==> src/rtl/imm_encoder_pkg.sv <==
// Shared definitions for the ARM immediate encoder: field widths, FSM states
// and the 32-bit rotate-left helper used by every rotation checker.
package imm_encoder_pkg;

  localparam int ROT_W  = 4;
  localparam int IMM8_W = 8;
  localparam int SHOP_W = 12;

  typedef enum logic [1:0] {
    ST_IDLE   = 2'd0,
    ST_SEARCH = 2'd1,
    ST_DONE   = 2'd2
  } state_e;

  // Rotate left by amount (0..31). The right-shift distance is (32-amount)
  // mod 32, which is the 5-bit negation; amount=0 degenerates to value|value.
  function automatic logic [31:0] rol32(input logic [31:0] value, input logic [4:0] amount);
    return (value << amount) | (value >> (5'd0 - amount));
  endfunction

endpackage

==> src/rtl/imm_encoder_rot_check.sv <==
// Combinational test of one rotation: rotating the value left by 2*r undoes
// the decoder's ROR, so the candidate hits when only its low byte is set.
module imm_rot_check
  import imm_encoder_pkg::*;
(
  input  logic [31:0]       i_value,
  input  logic [ROT_W-1:0]  i_rot,
  output logic              o_hit,
  output logic [IMM8_W-1:0] o_imm8
);

  logic [31:0] w_cand;

  assign w_cand = rol32(i_value, {i_rot, 1'b0});
  assign o_hit  = (w_cand[31:8] == 24'd0);
  assign o_imm8 = w_cand[7:0];

endmodule

==> src/rtl/imm_encoder.sv <==
// Iterative encoder of a 32-bit constant into the ARM {rotate_imm, immed_8}
// immediate form. ROT_PER_CYCLE rotations are tested per SEARCH cycle; the
// lowest hitting rotation is reported. Optional macro IMM_ENC_INVERT_EN also
// searches ~value (MVN/BIC form) and flags such results with 'inverted'.
module imm_encoder
  import imm_encoder_pkg::*;
#(
  parameter int ROT_PER_CYCLE = 1
) (
  input  logic              clk,
  input  logic              rst,
  input  logic              in_valid,
  output logic              in_ready,
  input  logic [31:0]       value,
  output logic              out_valid,
  input  logic              out_ready,
  output logic              encodable,
  output logic [ROT_W-1:0]  rotate_imm,
  output logic [IMM8_W-1:0] immed_8,
  output logic [SHOP_W-1:0] shift_operand,
  output logic              inverted
);

  localparam logic [ROT_W-1:0] K_STEP = ROT_W'(ROT_PER_CYCLE);
  localparam logic [ROT_W-1:0] K_LAST = ROT_W'(16 - ROT_PER_CYCLE);

  state_e              r_state;
  state_e              w_next_state;
  logic [31:0]         r_value;
  logic [ROT_W-1:0]    r_k;
  logic                r_encodable;
  logic [ROT_W-1:0]    r_rot;
  logic [IMM8_W-1:0]   r_imm8;

  logic                w_accept;
  logic                w_last;
  logic                w_any;
  logic [ROT_W-1:0]    w_sel_rot;
  logic [IMM8_W-1:0]   w_sel_imm8;
  logic                w_sel_inv;

  logic [ROT_W-1:0]    w_rot  [ROT_PER_CYCLE];
  logic                w_hit  [ROT_PER_CYCLE];
  logic [IMM8_W-1:0]   w_imm8 [ROT_PER_CYCLE];
`ifdef IMM_ENC_INVERT_EN
  logic                w_hit_n  [ROT_PER_CYCLE];
  logic [IMM8_W-1:0]   w_imm8_n [ROT_PER_CYCLE];
  logic                r_inverted;
`endif

  assign w_accept = in_valid && (r_state == ST_IDLE);
  assign w_last   = (r_k == K_LAST);

  for (genvar gi = 0; gi < ROT_PER_CYCLE; gi++) begin : g_chk
    assign w_rot[gi] = r_k + ROT_W'(gi);
    imm_rot_check u_chk (
      .i_value (r_value),
      .i_rot   (w_rot[gi]),
      .o_hit   (w_hit[gi]),
      .o_imm8  (w_imm8[gi])
    );
`ifdef IMM_ENC_INVERT_EN
    imm_rot_check u_chk_n (
      .i_value (~r_value),
      .i_rot   (w_rot[gi]),
      .o_hit   (w_hit_n[gi]),
      .o_imm8  (w_imm8_n[gi])
    );
`endif
  end

  // Lowest-index pick within the current group; a plain hit beats an inverted one at the same r.
  always_comb begin
    w_any      = 1'b0;
    w_sel_rot  = '0;
    w_sel_imm8 = '0;
    w_sel_inv  = 1'b0;
    for (int i = 0; i < ROT_PER_CYCLE; i++) begin
      if (!w_any && w_hit[i]) begin
        w_any      = 1'b1;
        w_sel_rot  = w_rot[i];
        w_sel_imm8 = w_imm8[i];
        w_sel_inv  = 1'b0;
`ifdef IMM_ENC_INVERT_EN
      end else if (!w_any && w_hit_n[i]) begin
        w_any      = 1'b1;
        w_sel_rot  = w_rot[i];
        w_sel_imm8 = w_imm8_n[i];
        w_sel_inv  = 1'b1;
`endif
      end else begin
        w_any      = w_any;
      end
    end
  end

  // State register.
  always_ff @(posedge clk or negedge rst) begin
    if (!rst) begin
      r_state <= ST_IDLE;
    end else begin
      r_state <= w_next_state;
    end
  end

  // Next-state logic: accept, search until hit or last group, hold until consumed.
  always_comb begin
    w_next_state = r_state;
    case (r_state)
      ST_IDLE:   w_next_state = w_accept ? ST_SEARCH : ST_IDLE;
      ST_SEARCH: w_next_state = (w_any || w_last) ? ST_DONE : ST_SEARCH;
      ST_DONE:   w_next_state = out_ready ? ST_IDLE : ST_DONE;
      default:   w_next_state = ST_IDLE;
    endcase
  end

  // Handshake outputs decoded straight from the state register.
  always_comb begin
    in_ready  = (r_state == ST_IDLE);
    out_valid = (r_state == ST_DONE);
  end

  // Datapath: latch request, step the rotation counter, capture the result.
  always_ff @(posedge clk or negedge rst) begin
    if (!rst) begin
      r_value     <= 32'd0;
      r_k         <= '0;
      r_encodable <= 1'b0;
      r_rot       <= '0;
      r_imm8      <= '0;
`ifdef IMM_ENC_INVERT_EN
      r_inverted  <= 1'b0;
`endif
    end else if (w_accept) begin
      r_value <= value;
      r_k     <= '0;
    end else if (r_state == ST_SEARCH) begin
      if (w_any) begin
        r_encodable <= 1'b1;
        r_rot       <= w_sel_rot;
        r_imm8      <= w_sel_imm8;
`ifdef IMM_ENC_INVERT_EN
        r_inverted  <= w_sel_inv;
`endif
      end else if (w_last) begin
        r_encodable <= 1'b0;
        r_rot       <= '0;
        r_imm8      <= '0;
        r_k         <= '0;
`ifdef IMM_ENC_INVERT_EN
        r_inverted  <= 1'b0;
`endif
      end else begin
        r_k <= r_k + K_STEP;
      end
    end else begin
      r_k <= r_k;
    end
  end

  assign encodable     = r_encodable;
  assign rotate_imm    = r_rot;
  assign immed_8       = r_imm8;
  assign shift_operand = {r_rot, r_imm8};
`ifdef IMM_ENC_INVERT_EN
  assign inverted      = r_inverted;
`else
  assign inverted      = 1'b0;
  logic w_unused;
  assign w_unused      = w_sel_inv;
`endif

endmodule
==> config.mk <==
export PLATFORM = ihp-sg13g2
export DESIGN_NAME = imm_encoder
export DESIGN_NICKNAME = d
export VERILOG_FILES = /design/src/rtl/imm_encoder_pkg.sv /design/src/rtl/imm_encoder_rot_check.sv /design/src/rtl/imm_encoder.sv
export SDC_FILE = /design/constraint.sdc
export NUM_CORES = 1
export LEC_CHECK = 0
export BUFFER_PORTS_ARGS = -buffer_cell sg13g2_buf_2
export CAP_MARGIN = 20
export CORE_MARGIN = 20
export CORE_UTILIZATION = 40
export DETAILED_ROUTE_END_ITERATION = 8
export REMOVE_ABC_BUFFERS = 1
export SYNTH_ARGS = -nofsm -noshare
export SYNTH_HDL_FRONTEND = slang
export SYNTH_HIERARCHICAL = 1
export SYNTH_SLANG_ARGS = --single-unit
==> constraint.sdc <==
create_clock -name clk -period 1.75 [get_ports clk]
set_input_delay 0.0875 -clock clk [delete_from_list [all_inputs] [get_ports clk]]
set_output_delay 0.0875 -clock clk [all_outputs]
set_load 0.005 [all_outputs]
# Word-level counts from Yosys, hierarchy flattened
# Cells that the tools add are included.
# totals
reg_bits	51
out_inout_bits	28
# op_classes
n_addsub	2
n_mux	17
bitwise	2
shift	2
n_eq_ne	4
n_reduce_logical	8
# ops
op	count
32-bit bitwise OR	1
32-bit by 5-bit left shift with 32-bit output	1
32-bit by 5-bit >> shifter with 32-bit output	1
4-bit 2-to-1 mux	7
24-bit zero test	1
8-bit 2-to-1 mux	3
2-bit one-hot mux with 3 select lines	1
1-bit by 5-bit subtractor with 5-bit output (first input constant)	1
4-bit by 1-bit adder with 4-bit output (second input constant)	1
4-bit equality test (second input constant)	1
1-bit 2-to-1 mux	4
2-bit 2-to-1 mux	2
2-bit nonzero test	2
3-bit AND reduction	1
2-bit by 1-bit equality test with 1-bit output (second input constant)	1
2-bit equality test (second input constant)	1
2-bit zero test	1
2-bit inequality test (second input constant)	1
2-bit AND reduction	1
1-bit logical AND	1
1-bit logical OR	1
1-bit NOT	1

# Logic depth before layout (Yosys ltp)
# Gate-level depths: netlist of the first run.
# logic_depth
word_depth	8
depth_mapped	14

# Cells and area by module
# Netlist of the first run, hierarchy kept.
# by_module_without_submodules
module	cells_each	instances	area_per_inst_um2
imm_encoder	171	1	3893.7
imm_rot_check	240	1	3459.7

# Least setup slack after synthesis of the first run
# No wires, ideal clock.
# synth_path
kind	register -> register
from	register r_k[0]
to	register r_imm8[0] (netlist: immed_8[0])
synth_period_minus_slack_ns	1.928
n_path_buf	2
arrival_time_ns	1.806
path_stages_with_launch	13
setup_slack_ns	-0.178
setup_time_ns	0.121
cell_sequence	dfrbpq_1 buf_16 nor2_2 xnor2_1 mux2_1 nor4_2 and2_1 a21oi_2 nor3_2 inv_1 a21oi_2 buf_4 o21ai_1
# synth_via
elab_chain_cells	7
elab_cells_between_ends	11
# synth_lines
element	line	text
from (decl)	imm_encoder.sv:30	logic [ROT_W-1:0] r_k;
from (signal assigned)	imm_encoder.sv:154	r_k <= r_k + K_STEP;
from (signal assigned)	imm_encoder.sv:157	r_k <= r_k;
1-bit by 5-bit subtractor with 5-bit output	imm_encoder_pkg.sv:18	return (value << amount) | (value >> (5'd0 - amount));
32-bit by 5-bit >> shifter with 32-bit output	imm_encoder_pkg.sv:18	
32-bit bitwise OR (*)	imm_encoder_pkg.sv:18	
24-bit zero test (*)	imm_encoder_rot_check.sv:15	assign o_hit = (w_cand[31:8] == 24'd0);
1-bit 2-to-1 mux (*)	imm_encoder.sv:79	if (!w_any && w_hit[i]) begin
net w_any	imm_encoder.sv:37	logic w_any;
2-bit nonzero test (no source line)	n/a	
3-bit AND reduction (no source line)	n/a	
to (signal assigned)	imm_encoder.sv:141	r_imm8 <= w_sel_imm8;
to (decl)	imm_encoder.sv:33	logic [IMM8_W-1:0] r_imm8;
# The timed path passes the listed nets; every way through them passes the cells marked *.
# A chain may end at the register's enable or synchronous reset.

# Worst setup path after layout of the first run
# layout_path
from	register r_k[0]
to	register r_imm8[1] (netlist: immed_8[1])
# Same word-level chain as after synthesis.

==> summary.txt, run 1 <==
Run status
  • Status: complete, but fails checks
  • Violated checks: negative setup slack

Final layout
  • Antenna diode count: 0
  • Share of post-route cells with drive strength above 1: 0.231
  • Area growth from synthesis to final layout: 22.3%
  • Area taken by flip-flops and latches: roughly 2500 um^2
  • Final net count: a little over 600
  • Count of filler cells inserted in the layout: roughly 1000
  • Multi-input gate area in the final layout: approximately 4300 um^2
  • Finished Core Util: 0.502
  • Cell Count, Final, Fillers Out: between 500 and 600

Drt
  • Residual antenna-violating net count after detailed routing: 0
  • Number of vias in the routed layout: roughly 3800
  • First drt pass iteration count: 4
  • WL per Instance: between 20 and 30 um
  • Iteration-0 DRC count of the detailed router: approximately 230
  • Via-to-Cell Ratio: ~6.6
  • Number of DRC violations after detailed routing: 0
  • Detailed Route WL: approximately 17 mm

Synth
  • Share of the yosys chip area belonging to registers: 0.340
  • Synthesized area: 7350 um^2
  • Top_reg_cell synth: sg13g2_dfrbpq_1
  • #FFs+latches synth: 51
  • Complex-gate fraction of the synthesized area: 0.108
  • Warnings, synthesis: 4
  • Post-synthesis share of cell area spent on xor and xnor gates: 0.00395
  • Multiplexer area fraction after synthesis: 0.294
  • Number of library cell types mapped by synthesis: 38
  • Cell count after synthesis: 411
  • Syn avg cell area: approximately 18 um^2
  • Area share of and/or/nand/nor cells after synthesis: 0.162
  • Combinational family with the most area after synthesis: multiplexers

Critical path
  • CP dominant cell by count: sg13g2_buf_8
  • Arrival @ worst endpoint: between 1.5 and 2 ns
  • Library cell contributing the largest single delay on the critical path: sg13g2_dfrbpq_2
  • Ordered list of cells on the worst path: buf_8, buf_8, buf_8, mux4_1, mux2_1, nor4_2, and2_2, a21oi_2, nor3_2, inv_2, a21oi_2, buf_8, o21ai_1
  • Critical Setup Path Class: reg -> reg
  • Required arrival time at the worst endpoint: about 1.9 ns
  • Startpoint type of the worst setup path: flop
  • Largest stage delay on the critical path: around 0.22 ns
  • Critical path capture point type: flop
  • Register-to-Register Path Depth: 13
  • Maximum net fanout on the critical path: 8

Clocking
  • Buffers from clock root to sink, at most: 2
  • Number of buffers created by CTS: 9
  • Clock sink count: between 50 and 60
  • Clock slew seen by the registers of the worst setup and hold paths: about 0.050 ns
  • Skew-Pair Late Insertion Delay: around 0.24 ns
  • Clock tree root driver cell: sg13g2_buf_4
  • Count of hold buffers inserted by post-cts repair: 0
  • CTS H-tree lvls: 3
  • CTS tree: done

Die
  • Core outline area: ~18000 um^2
  • Tap cell instance count: 0
  • Number of standard-cell rows in the floorplan: 35
  • Chip height: roughly 180 um
  • Starting density of the core: 0.411
  • I/O pin cnt: 64
  • Die Wd: between 150 and 200 um
  • Die area: 30800 um^2

Timing
  • Fmax: between 500 and 600 MHz
  • Fin Clk Skew: just over 0.007 ns
  • Final slew viol count: 0
  • Total negative slack for setup checks: -0.504 ns
  • Transition time of the tightest slew-check pin: between 0.2 and 0.25 ns
  • Count of final setup violators: 15
  • Slew margin rel.: 0.907
  • RSZ-0062 raised after global routing: yes
  • Final hold vios: 0
  • Pins over their fanout limit: 0
  • Worst Setup Slack, final: -0.0481 ns
  • Share of the clock period used by the worst path after layout: 1.03
  • Final Critical Period: between 1.5 and 2 ns

Global route
  • Antenna violations before repair: 0
  • Gr ovfl total: 0
  • Global-route wire length before repair: 25.9 mm
  • Vias in the first global route: ~3900
  • Pin count of the biggest net entering global routing: 9
  • GRT Resource Usage Total: 0.0726

Power and ir drop
  • Static leakage: 0.617 uW
  • Pwr per Cell Area: ~950 nW/um^2
  • Max rail drop VDD: ~0.011 V

Placed design
  • Gpl congestion: slightly above 0.5
  • Cell count after placement: ~550
  • Half-perimeter wire length after placement: ~13 mm
  • Count of input and output buffers: just over 60

Hold path
  • Worst min path class: in -> reg
  • Worst hold stages: 2

Run
  • Max-cap viol count: 0
where the power goes:
group,internal (uW),switching (uW)
sequential,2310,470
clock,198,268
combinational,2960,2300
total,5460,3040
worst max-delay path, delay by kind of cell (launching register included):
kind            cells  cell delay, ns
flops               1            0.22
mux                 2            0.32
compound gates      3            0.24
simple gates        3            0.43
buf+inv             5            0.46
metal layers:
metal / GRT usage / vias to the layer above / routed length, um
Metal4: 0.00309 / 0 / 674
Metal1: - / 1918 / -
Metal3: 0.111 / 106 / 7310
Metal2: 0.186 / 1744 / 8660
Metal5: 0 / - / 0
per-stage QoR:
| step | total power (uW) | worst slack, ns | cell area [um^2] | hold WS [ns] |
|---|---|---|---|---|
| 3_3_place_gp | 7660 | -0.0641 | 8550 | 0.279 |
| 2_1_floorplan | 6010 | -1.57 | 6830 | 0.185 |
| 3_5_place_dp | 7750 | -0.0764 | 8550 | 0.280 |
| 5_1_grt | 8970 | -0.135 | 8990 | 0.00300 |
| 4_1_cts | 8320 | -0.00375 | 8830 | 0.0176 |
| 6_report | 8500 | -0.0481 | 8990 | 0.0305 |
layout make-up:
type,instances,area share
tie,1,0.000807
clock buffer,9,0.0145
sequential,51,0.278
inverter,27,0.0165
clock inverter,5,0.00303
multi-input combinational,293,0.474
timing repair buffer,189,0.212
registers in the layout, summed over array words and instances (netlist names):
signal      cells
encodable       1
immed_8         8
r_k             4
r_state         2
rotate_imm      4
r_value        32
synth_stat cells, types with 10 or more instances:
cell              n  area [um^2]
sg13g2_nand3_1   17          154
sg13g2_nor4_1    10          109
sg13g2_dfrbpq_1  51         2500
sg13g2_mux2_1    54          980
sg13g2_a21oi_1   18          163
sg13g2_nor2_1    18          131
sg13g2_nor3_1    18          163
sg13g2_o21ai_1   35          318
sg13g2_nand2_1   13         94.3
sg13g2_mux4_1    29         1100
sg13g2_buf_1     17          123
sg13g2_inv_1     27          147
sg13g2_or2_1     10         90.7
cells in the final DEF, fill, tap and decap left out, types with 16 or more instances in the layout:
cell type	Yosys	routed
sg13g2_buf_1	17	93
sg13g2_buf_2	9	71
sg13g2_mux2_1	54	54
sg13g2_dfrbpq_1	51	49
sg13g2_o21ai_1	35	35
sg13g2_inv_1	27	31
sg13g2_mux4_1	29	29
sg13g2_nor2_1	18	18
sg13g2_nand3_1	17	17
sg13g2_buf_4	4	16
kinds of logic (layout without fill, tap and decap cells):
group	Yosys count	after routing
buf+inv	66	230
mux	87	87
simple gates	126	126
compound gates	78	78
flops	51	51
xor+xnor	2	2
other cells	1	1
timing repair:
action / CTS / global route
pin swaps: 7 / 11
setup buffers: 3 / 6
resized for setup: 11 / 17
cloned: 0 / 0
setup endpoints to repair: 17 / 19
worst paths after layout:
path | from | end | slack, ns
max | r_k[0]$_DFFE_PN0P_ | immed_8[1]$_DFFE_PN0P_ | -0.05
min | value[14] | r_value[14]$_DFFE_PN0P_ | 0.03
max reg2reg | r_k[0]$_DFFE_PN0P_ | immed_8[1]$_DFFE_PN0P_ | -0.05
min reg2reg | encodable$_DFFE_PN0P_ | encodable$_DFFE_PN0P_ | 0.31
max in group asynchronous | rst | rotate_imm[3]$_DFFE_PN0P_ | 1.16
min in group asynchronous | rst | r_value[12]$_DFFE_PN0P_ | 0.06
Power figures use the tool's default switching activity.
==> run 2, diff against run 1 <==
--- a/config.mk
+++ b/config.mk
@@ -7,7 +7,7 @@
 export LEC_CHECK = 0
 export BUFFER_PORTS_ARGS = -buffer_cell sg13g2_buf_2
 export CAP_MARGIN = 20
-export CORE_MARGIN = 20
+export CORE_MARGIN = 17
 export CORE_UTILIZATION = 40
 export DETAILED_ROUTE_END_ITERATION = 8
 export REMOVE_ABC_BUFFERS = 1
==> run 2 against run 1 <==
Net effect: wire length fell by 3.3%; non-clock buffer count rose by 4; critical path type unchanged; highest routed layer is now Metal5; final cell count rose by 0.70%; first-iteration DRC count rose by 49%; maximum frequency fell by 0.79%; critical endpoint is now r_k[1]$_DFFE_PN0P_; the run still ends with negative setup slack unresolved.
==> summary.txt, run 2 (same netlist as run 1, synthesis figures left out) <==
Run status
  • Status: complete, but fails checks
  • Violated checks: negative setup slack

Final layout
  • Final net count: around 610
  • Antenna diode count: 0
  • Most frequent cells in the layout: sg13g2_buf_1, sg13g2_buf_2, sg13g2_mux2_1
  • Count of filler cells inserted in the layout: around 1000
  • Area growth from synthesis to final layout: 21.7%
  • Cell Count, Final, Fillers Out: 579
  • Share of post-route cells with drive strength above 1: 0.230
  • Multi-input gate area in the final layout: about 4200 um^2
  • Flip-flop count of the largest register after layout: 32
  • Final standard cell area without fillers: about 8900 um^2
  • Most common cell after layout, fill and taps aside: sg13g2_buf_1
  • Register bank with the most flops: r_value
  • Finished Core Util: 0.501
  • Area taken by flip-flops and latches: ~2500 um^2

Clocking
  • Count of hold buffers inserted by post-cts repair: 0
  • Number of buffers created by CTS: 9
  • Clock slew seen by the registers of the worst setup and hold paths: ~0.050 ns
  • Skew-Pair Late Insertion Delay: roughly 0.24 ns
  • Buffers from clock root to sink, at most: 2
  • CTS tree: done
  • Clock tree root driver cell: sg13g2_buf_4
  • CTS H-tree lvls: 3
  • Clock sink count: 51

Critical path
  • Arrival @ worst endpoint: ~1.9 ns
  • Startpoint type of the worst setup path: flop
  • Critical path capture point type: flop
  • Required arrival time at the worst endpoint: approximately 1.9 ns
  • Maximum net fanout on the critical path: 8
  • Critical Setup Path Class: reg -> reg
  • Register-to-Register Path Depth: 12

Power and ir drop
  • Pwr per Cell Area: 934 nW/um^2
  • Max rail drop VDD: 0.0144 V
  • Static leakage: a little over 0.6 uW

Timing
  • RSZ-0062 raised after global routing: yes
  • Final slew viol count: 0
  • Final hold vios: 0
  • Slew margin rel.: 0.900
  • Share of the clock period used by the worst path after layout: 1.04
  • Transition time of the tightest slew-check pin: between 0.2 and 0.3 ns
  • WHS: approximately 0.035 ns
  • Fin Clk Skew: ~0.0073 ns
  • Total negative slack for setup checks: -0.640 ns
  • Worst Setup Slack, final: -0.0625 ns
  • Pins over their fanout limit: 0
  • Fmax: approximately 550 MHz
  • Final Critical Period: ~1.8 ns
  • Count of final setup violators: 17

Die
  • Starting density of the core: 0.412
  • Die Wd: approximately 170 um
  • Core outline area: approximately 18000 um^2
  • Tap cell instance count: 0
  • Chip height: 170 um
  • I/O pin cnt: 64
  • Die area: 28800 um^2
  • Number of standard-cell rows in the floorplan: 35

Global route
  • Vias in the first global route: approximately 3900
  • GRT Resource Usage Total: 0.0777
  • Global-route wire length before repair: 25.9 mm
  • Gr ovfl total: 0
  • Pin count of the biggest net entering global routing: 9
  • Antenna violations before repair: 0

Placed design
  • Half-perimeter wire length after placement: 12.7 mm
  • Gpl congestion: ~0.48
  • Count of input and output buffers: 62
  • Cell count after placement: around 550
  • Placed Instance Area: roughly 8500 um^2

Run
  • Max-cap viol count: 0

Hold path
  • Worst hold stages: 2
  • Worst min path class: in -> reg

Drt
  • WL per Instance: between 20 and 30 um
  • Number of DRC violations after detailed routing: 0
  • Via-to-Cell Ratio: ~6.4
  • Residual antenna-violating net count after detailed routing: 0
  • Number of vias in the routed layout: approximately 3700
  • Iteration-0 DRC count of the detailed router: 339
  • Detailed Route WL: 16.1 mm
  • First drt pass iteration count: 4
[run 2: through the flow]
step | power, uW | worst slack, ns
2_1_floorplan | 6010 | -1.57
3_3_place_gp | 7520 | -0.141
3_5_place_dp | 7620 | -0.204
4_1_cts | 8290 | -0.0406
5_1_grt | 8920 | -0.192
6_report | 8360 | -0.0625
[run 2: timing repair]
| item | in CTS | in global routing |
|---|---|---|
| pin swaps | 9 | 5 |
| gates resized for setup | 21 | 8 |
| setup buffers | 11 | 3 |
| setup endpoints to repair | 19 | 19 |
[run 2: final cells by class]
class                      count  share of cell area
clock buffer                   9              0.0146
clock inverter                 5             0.00304
inverter                      27              0.0168
multi-input combinational    293               0.475
sequential                    51               0.280
timing repair buffer         193               0.210
tie                            1            0.000811
[run 2: layer usage]
metal | vias up | routed length, um | GRT usage
Metal2 | 1704 | 7990 | 0.193
Metal1 | 1916 | - | -
Metal4 | 2 | 750 | 0.000633
Metal5 | - | 36 | 0
Metal3 | 112 | 7310 | 0.124
[run 2: worst paths after layout]
kind                                           end  slack [ns]                   from
min in group asynchronous  r_value[12]$_DFFE_PN0P_        0.09                    rst
min                         r_value[0]$_DFFE_PN0P_        0.04               value[0]
min reg2reg                  encodable$_DFFE_PN0P_        0.30  encodable$_DFFE_PN0P_
max reg2reg                     r_k[1]$_DFFE_PN0P_       -0.06     r_k[0]$_DFFE_PN0P_
max in group asynchronous  r_value[30]$_DFFE_PN0P_        1.11                    rst
max                             r_k[1]$_DFFE_PN0P_       -0.06     r_k[0]$_DFFE_PN0P_
[run 2: worst max-delay path, cell delays in order (launching register included)]
cell             delay (ns)
sg13g2_dfrbpq_2        0.22
sg13g2_buf_8           0.11
sg13g2_buf_2           0.09
sg13g2_mux4_1          0.24
sg13g2_buf_1           0.08
sg13g2_or4_1           0.20
sg13g2_o21ai_1         0.10
sg13g2_a22oi_1         0.13
sg13g2_nor3_2          0.17
sg13g2_buf_8           0.12
sg13g2_nand2b_1        0.09
sg13g2_or3_1           0.09
sg13g2_a21oi_1         0.06
[run 2: power breakdown]
| group | switching (uW) | internal [uW] |
|---|---|---|
| Combinational | 2270 | 2880 |
| Sequential | 430 | 2310 |
| Clock | 263 | 198 |
| Total | 2960 | 5390 |
==> run 3, diff against run 2 <==
--- a/config.mk
+++ b/config.mk
@@ -7,6 +7,7 @@
 export LEC_CHECK = 0
 export BUFFER_PORTS_ARGS = -buffer_cell sg13g2_buf_2
 export CAP_MARGIN = 20
+export CORE_ASPECT_RATIO = 1.4
 export CORE_MARGIN = 17
 export CORE_UTILIZATION = 40
 export DETAILED_ROUTE_END_ITERATION = 8
==> run 3 against run 2 <==
Net effect: the run now ends clean; non-clock buffer count shrank 13; final cell count down 2.2%; worst hold slack improved by 0.062 ns; clock skew fell by 0.0043 ns; sequential power is 3% higher; cell area down 0.61%; clock power grew 48%; first-iteration DRC count decreased by 17%; maximum frequency grew 3.8%; utilization grew 0.088 points; largest cell class unchanged; highest routed layer unchanged.
==> summary.txt, run 3 (same netlist as run 1, synthesis figures left out) <==
Run status
  • Status: finished, final reports clean

Die
  • Chip height: approximately 200 um
  • Die area: approximately 29000 um^2
  • Number of standard-cell rows in the floorplan: between 40 and 50
  • Tap cell instance count: 0
  • Starting density of the core: 0.415
  • Core outline area: 17700 um^2
  • I/O pin cnt: 64
  • Die Wd: 149 um

Final layout
  • Cell Count, Final, Fillers Out: ~570
  • Register bank with the most flops: r_value
  • Area growth from synthesis to final layout: 20.9%
  • Most common cell after layout, fill and taps aside: sg13g2_buf_1
  • Flip-flop count of the largest register after layout: 32
  • Final net count: approximately 600
  • Share of post-route cells with drive strength above 1: 0.239
  • Final standard cell area without fillers: between 8000 and 9000 um^2
  • Finished Core Util: 0.502
  • Most frequent cells in the layout: sg13g2_buf_1, sg13g2_buf_2, sg13g2_mux2_1
  • Antenna diode count: 0

Clocking
  • Clock tree root driver cell: sg13g2_buf_8
  • CTS H-tree lvls: 3
  • Buffers from clock root to sink, at most: 2
  • Clock slew seen by the registers of the worst setup and hold paths: approximately 0.03 ns
  • Clock sink count: between 50 and 60
  • Count of hold buffers inserted by post-cts repair: 0
  • CTS tree: done
  • Number of buffers created by CTS: 9
  • Skew-Pair Late Insertion Delay: between 0.15 and 0.2 ns

Global route
  • Routing layer with the top usage in global route: Metal2
  • Global-route wire length before repair: ~25 mm
  • Pin count of the biggest net entering global routing: 9
  • Antenna violations before repair: 0
  • Metal4 Use GR: 0.00229
  • GRT Resource Usage Total: 0.0766
  • Metal2 track demand over resource: 0.211
  • Gr ovfl total: 0
  • Metal3 Track Usage GR: 0.104
  • Vias in the first global route: 3750

Timing
  • Final hold vios: 0
  • Final slew viol count: 0
  • Total negative slack for setup checks: 0 ns
  • Fin Clk Skew: around 0.0030 ns
  • Final Critical Period: approximately 1.7 ns
  • Pins over their fanout limit: 0
  • Fmax: approximately 570 MHz
  • Slew margin rel.: 0.881
  • Share of the clock period used by the worst path after layout: 0.998
  • Count of final setup violators: 0
  • RSZ-0062 raised after global routing: yes
  • Worst Setup Slack, final: between 0.003 and 0.004 ns
  • Transition time of the tightest slew-check pin: between 0.2 and 0.3 ns

Critical path
  • Beginning of the worst register-to-register path: r_k[1]$_DFFE_PN0P_
  • Startpoint type of the worst setup path: flop
  • Maximum net fanout on the critical path: 8
  • Arrival @ worst endpoint: 1.80 ns
  • Setup slack of the most critical reg-to-reg path: around 0.0031 ns
  • Register-to-Register Path Depth: 14
  • Worst R2R End: r_k[0]$_DFFE_PN0P_
  • Required arrival time at the worst endpoint: between 1.5 and 2 ns
  • Critical path capture point type: flop
  • Critical Setup Path Class: reg -> reg

Power and ir drop
  • Combinational share of power: 0.589
  • Pwr per Cell Area: 956 nW/um^2
  • Sequential Power Share: 0.331
  • Static leakage: between 0.6 and 0.7 uW
  • Max rail drop VDD: between 0.008 and 0.009 V
  • Switching pwr: between 3000 and 4000 uW
  • Internal power consumption: 5500 uW
  • Share of total power in the clock network: 0.080
  • Switching share of total power: 0.354

Placed design
  • Cell count after placement: roughly 550
  • Gpl congestion: approximately 0.5
  • Post-placement setup slack: -0.0864 ns
  • Count of input and output buffers: 62
  • Placed Instance Area: 8460 um^2
  • Half-perimeter wire length after placement: approximately 13 mm

Hold path
  • End point of the most critical hold path: r_value[12]$_DFFE_PN0P_
  • Worst min path class: in -> reg
  • Worst Min Path Start: value[12]
  • Worst hold stages: 2

Drt
  • Number of vias in the routed layout: approximately 3800
  • Detailed Route WL: about 16 mm
  • Via-to-Cell Ratio: between 6 and 7
  • WL per Instance: between 20 and 30 um
  • Iteration-0 DRC count of the detailed router: 282
  • First drt pass iteration count: 4
  • Residual antenna-violating net count after detailed routing: 0
  • Number of DRC violations after detailed routing: 0

Run
  • Max-cap viol count: 0
==> run 3: what timing repair did <==
item,CTS,global route
setup buffers,3,1
pin swaps,4,14
gates resized for setup,12,16
endpoints found under the setup margin,18,19
==> run 3: area by class of cell <==
cell class                 count  area (um^2)
fill                        1043         8810
clock inverter                 5         27.2
sequential                    51         2500
timing repair buffer         180         1710
inverter                      27          149
tie                            1         7.26
clock buffer                   9          212
multi-input combinational    293         4280
==> run 3: critical path: stages, from the launching register on <==
cell and delay [ns]:
sg13g2_dfrbpq_2 0.19, sg13g2_buf_8 0.09, sg13g2_buf_16 0.08, sg13g2_buf_2 0.08, sg13g2_mux4_1 0.13, sg13g2_a21o_1 0.12
sg13g2_buf_1 0.08, sg13g2_nor3_2 0.09, sg13g2_a21o_1 0.13, sg13g2_a22oi_1 0.11, sg13g2_nor3_2 0.13, sg13g2_buf_2 0.13
sg13g2_buf_1 0.08, sg13g2_o21ai_1 0.07, sg13g2_a21oi_2 0.10
==> run 3: power by group through the flow <==
stage               Combinational [uW]  Clock [uW]  Sequential [uW]
global route                      5410         740             2880
detailed placement                4790           0             2820
global placement                  4710           0             2800
floorplan                         3020           0             2990
finish                            5010         681             2820
CTS                               4890         699             2810
==> run 3: how the worst max path moves through the flow <==
stage                       start                         to
2_1_floorplan  r_k[0]$_DFFE_PN0P_       r_state[1]$_DFF_PN0_
3_3_place_gp   r_k[1]$_DFFE_PN0P_         r_k[0]$_DFFE_PN0P_
3_5_place_dp   r_k[0]$_DFFE_PN0P_  rotate_imm[0]$_DFFE_PN0P_
4_1_cts        r_k[1]$_DFFE_PN0P_  rotate_imm[0]$_DFFE_PN0P_
5_1_grt        r_k[1]$_DFFE_PN0P_         r_k[0]$_DFFE_PN0P_
6_report       r_k[1]$_DFFE_PN0P_         r_k[0]$_DFFE_PN0P_
==> run 3: stage by stage <==
stage / hold slack [ns] / total power, uW
6_report: 0.0977 / 8510
3_3_place_gp: 0.279 / 7510
3_5_place_dp: 0.280 / 7610
5_1_grt: 0.0749 / 9040
2_1_floorplan: 0.185 / 6010
4_1_cts: 0.0820 / 8400
==> run 3: layer usage <==
metal	part of all wire	wire length, um	vias to the layer above
Metal5	0.0031	51	-
Metal4	0.056	917	5
Metal3	0.39	6450	139
Metal1	-	-	1897
Metal2	0.55	8980	1725
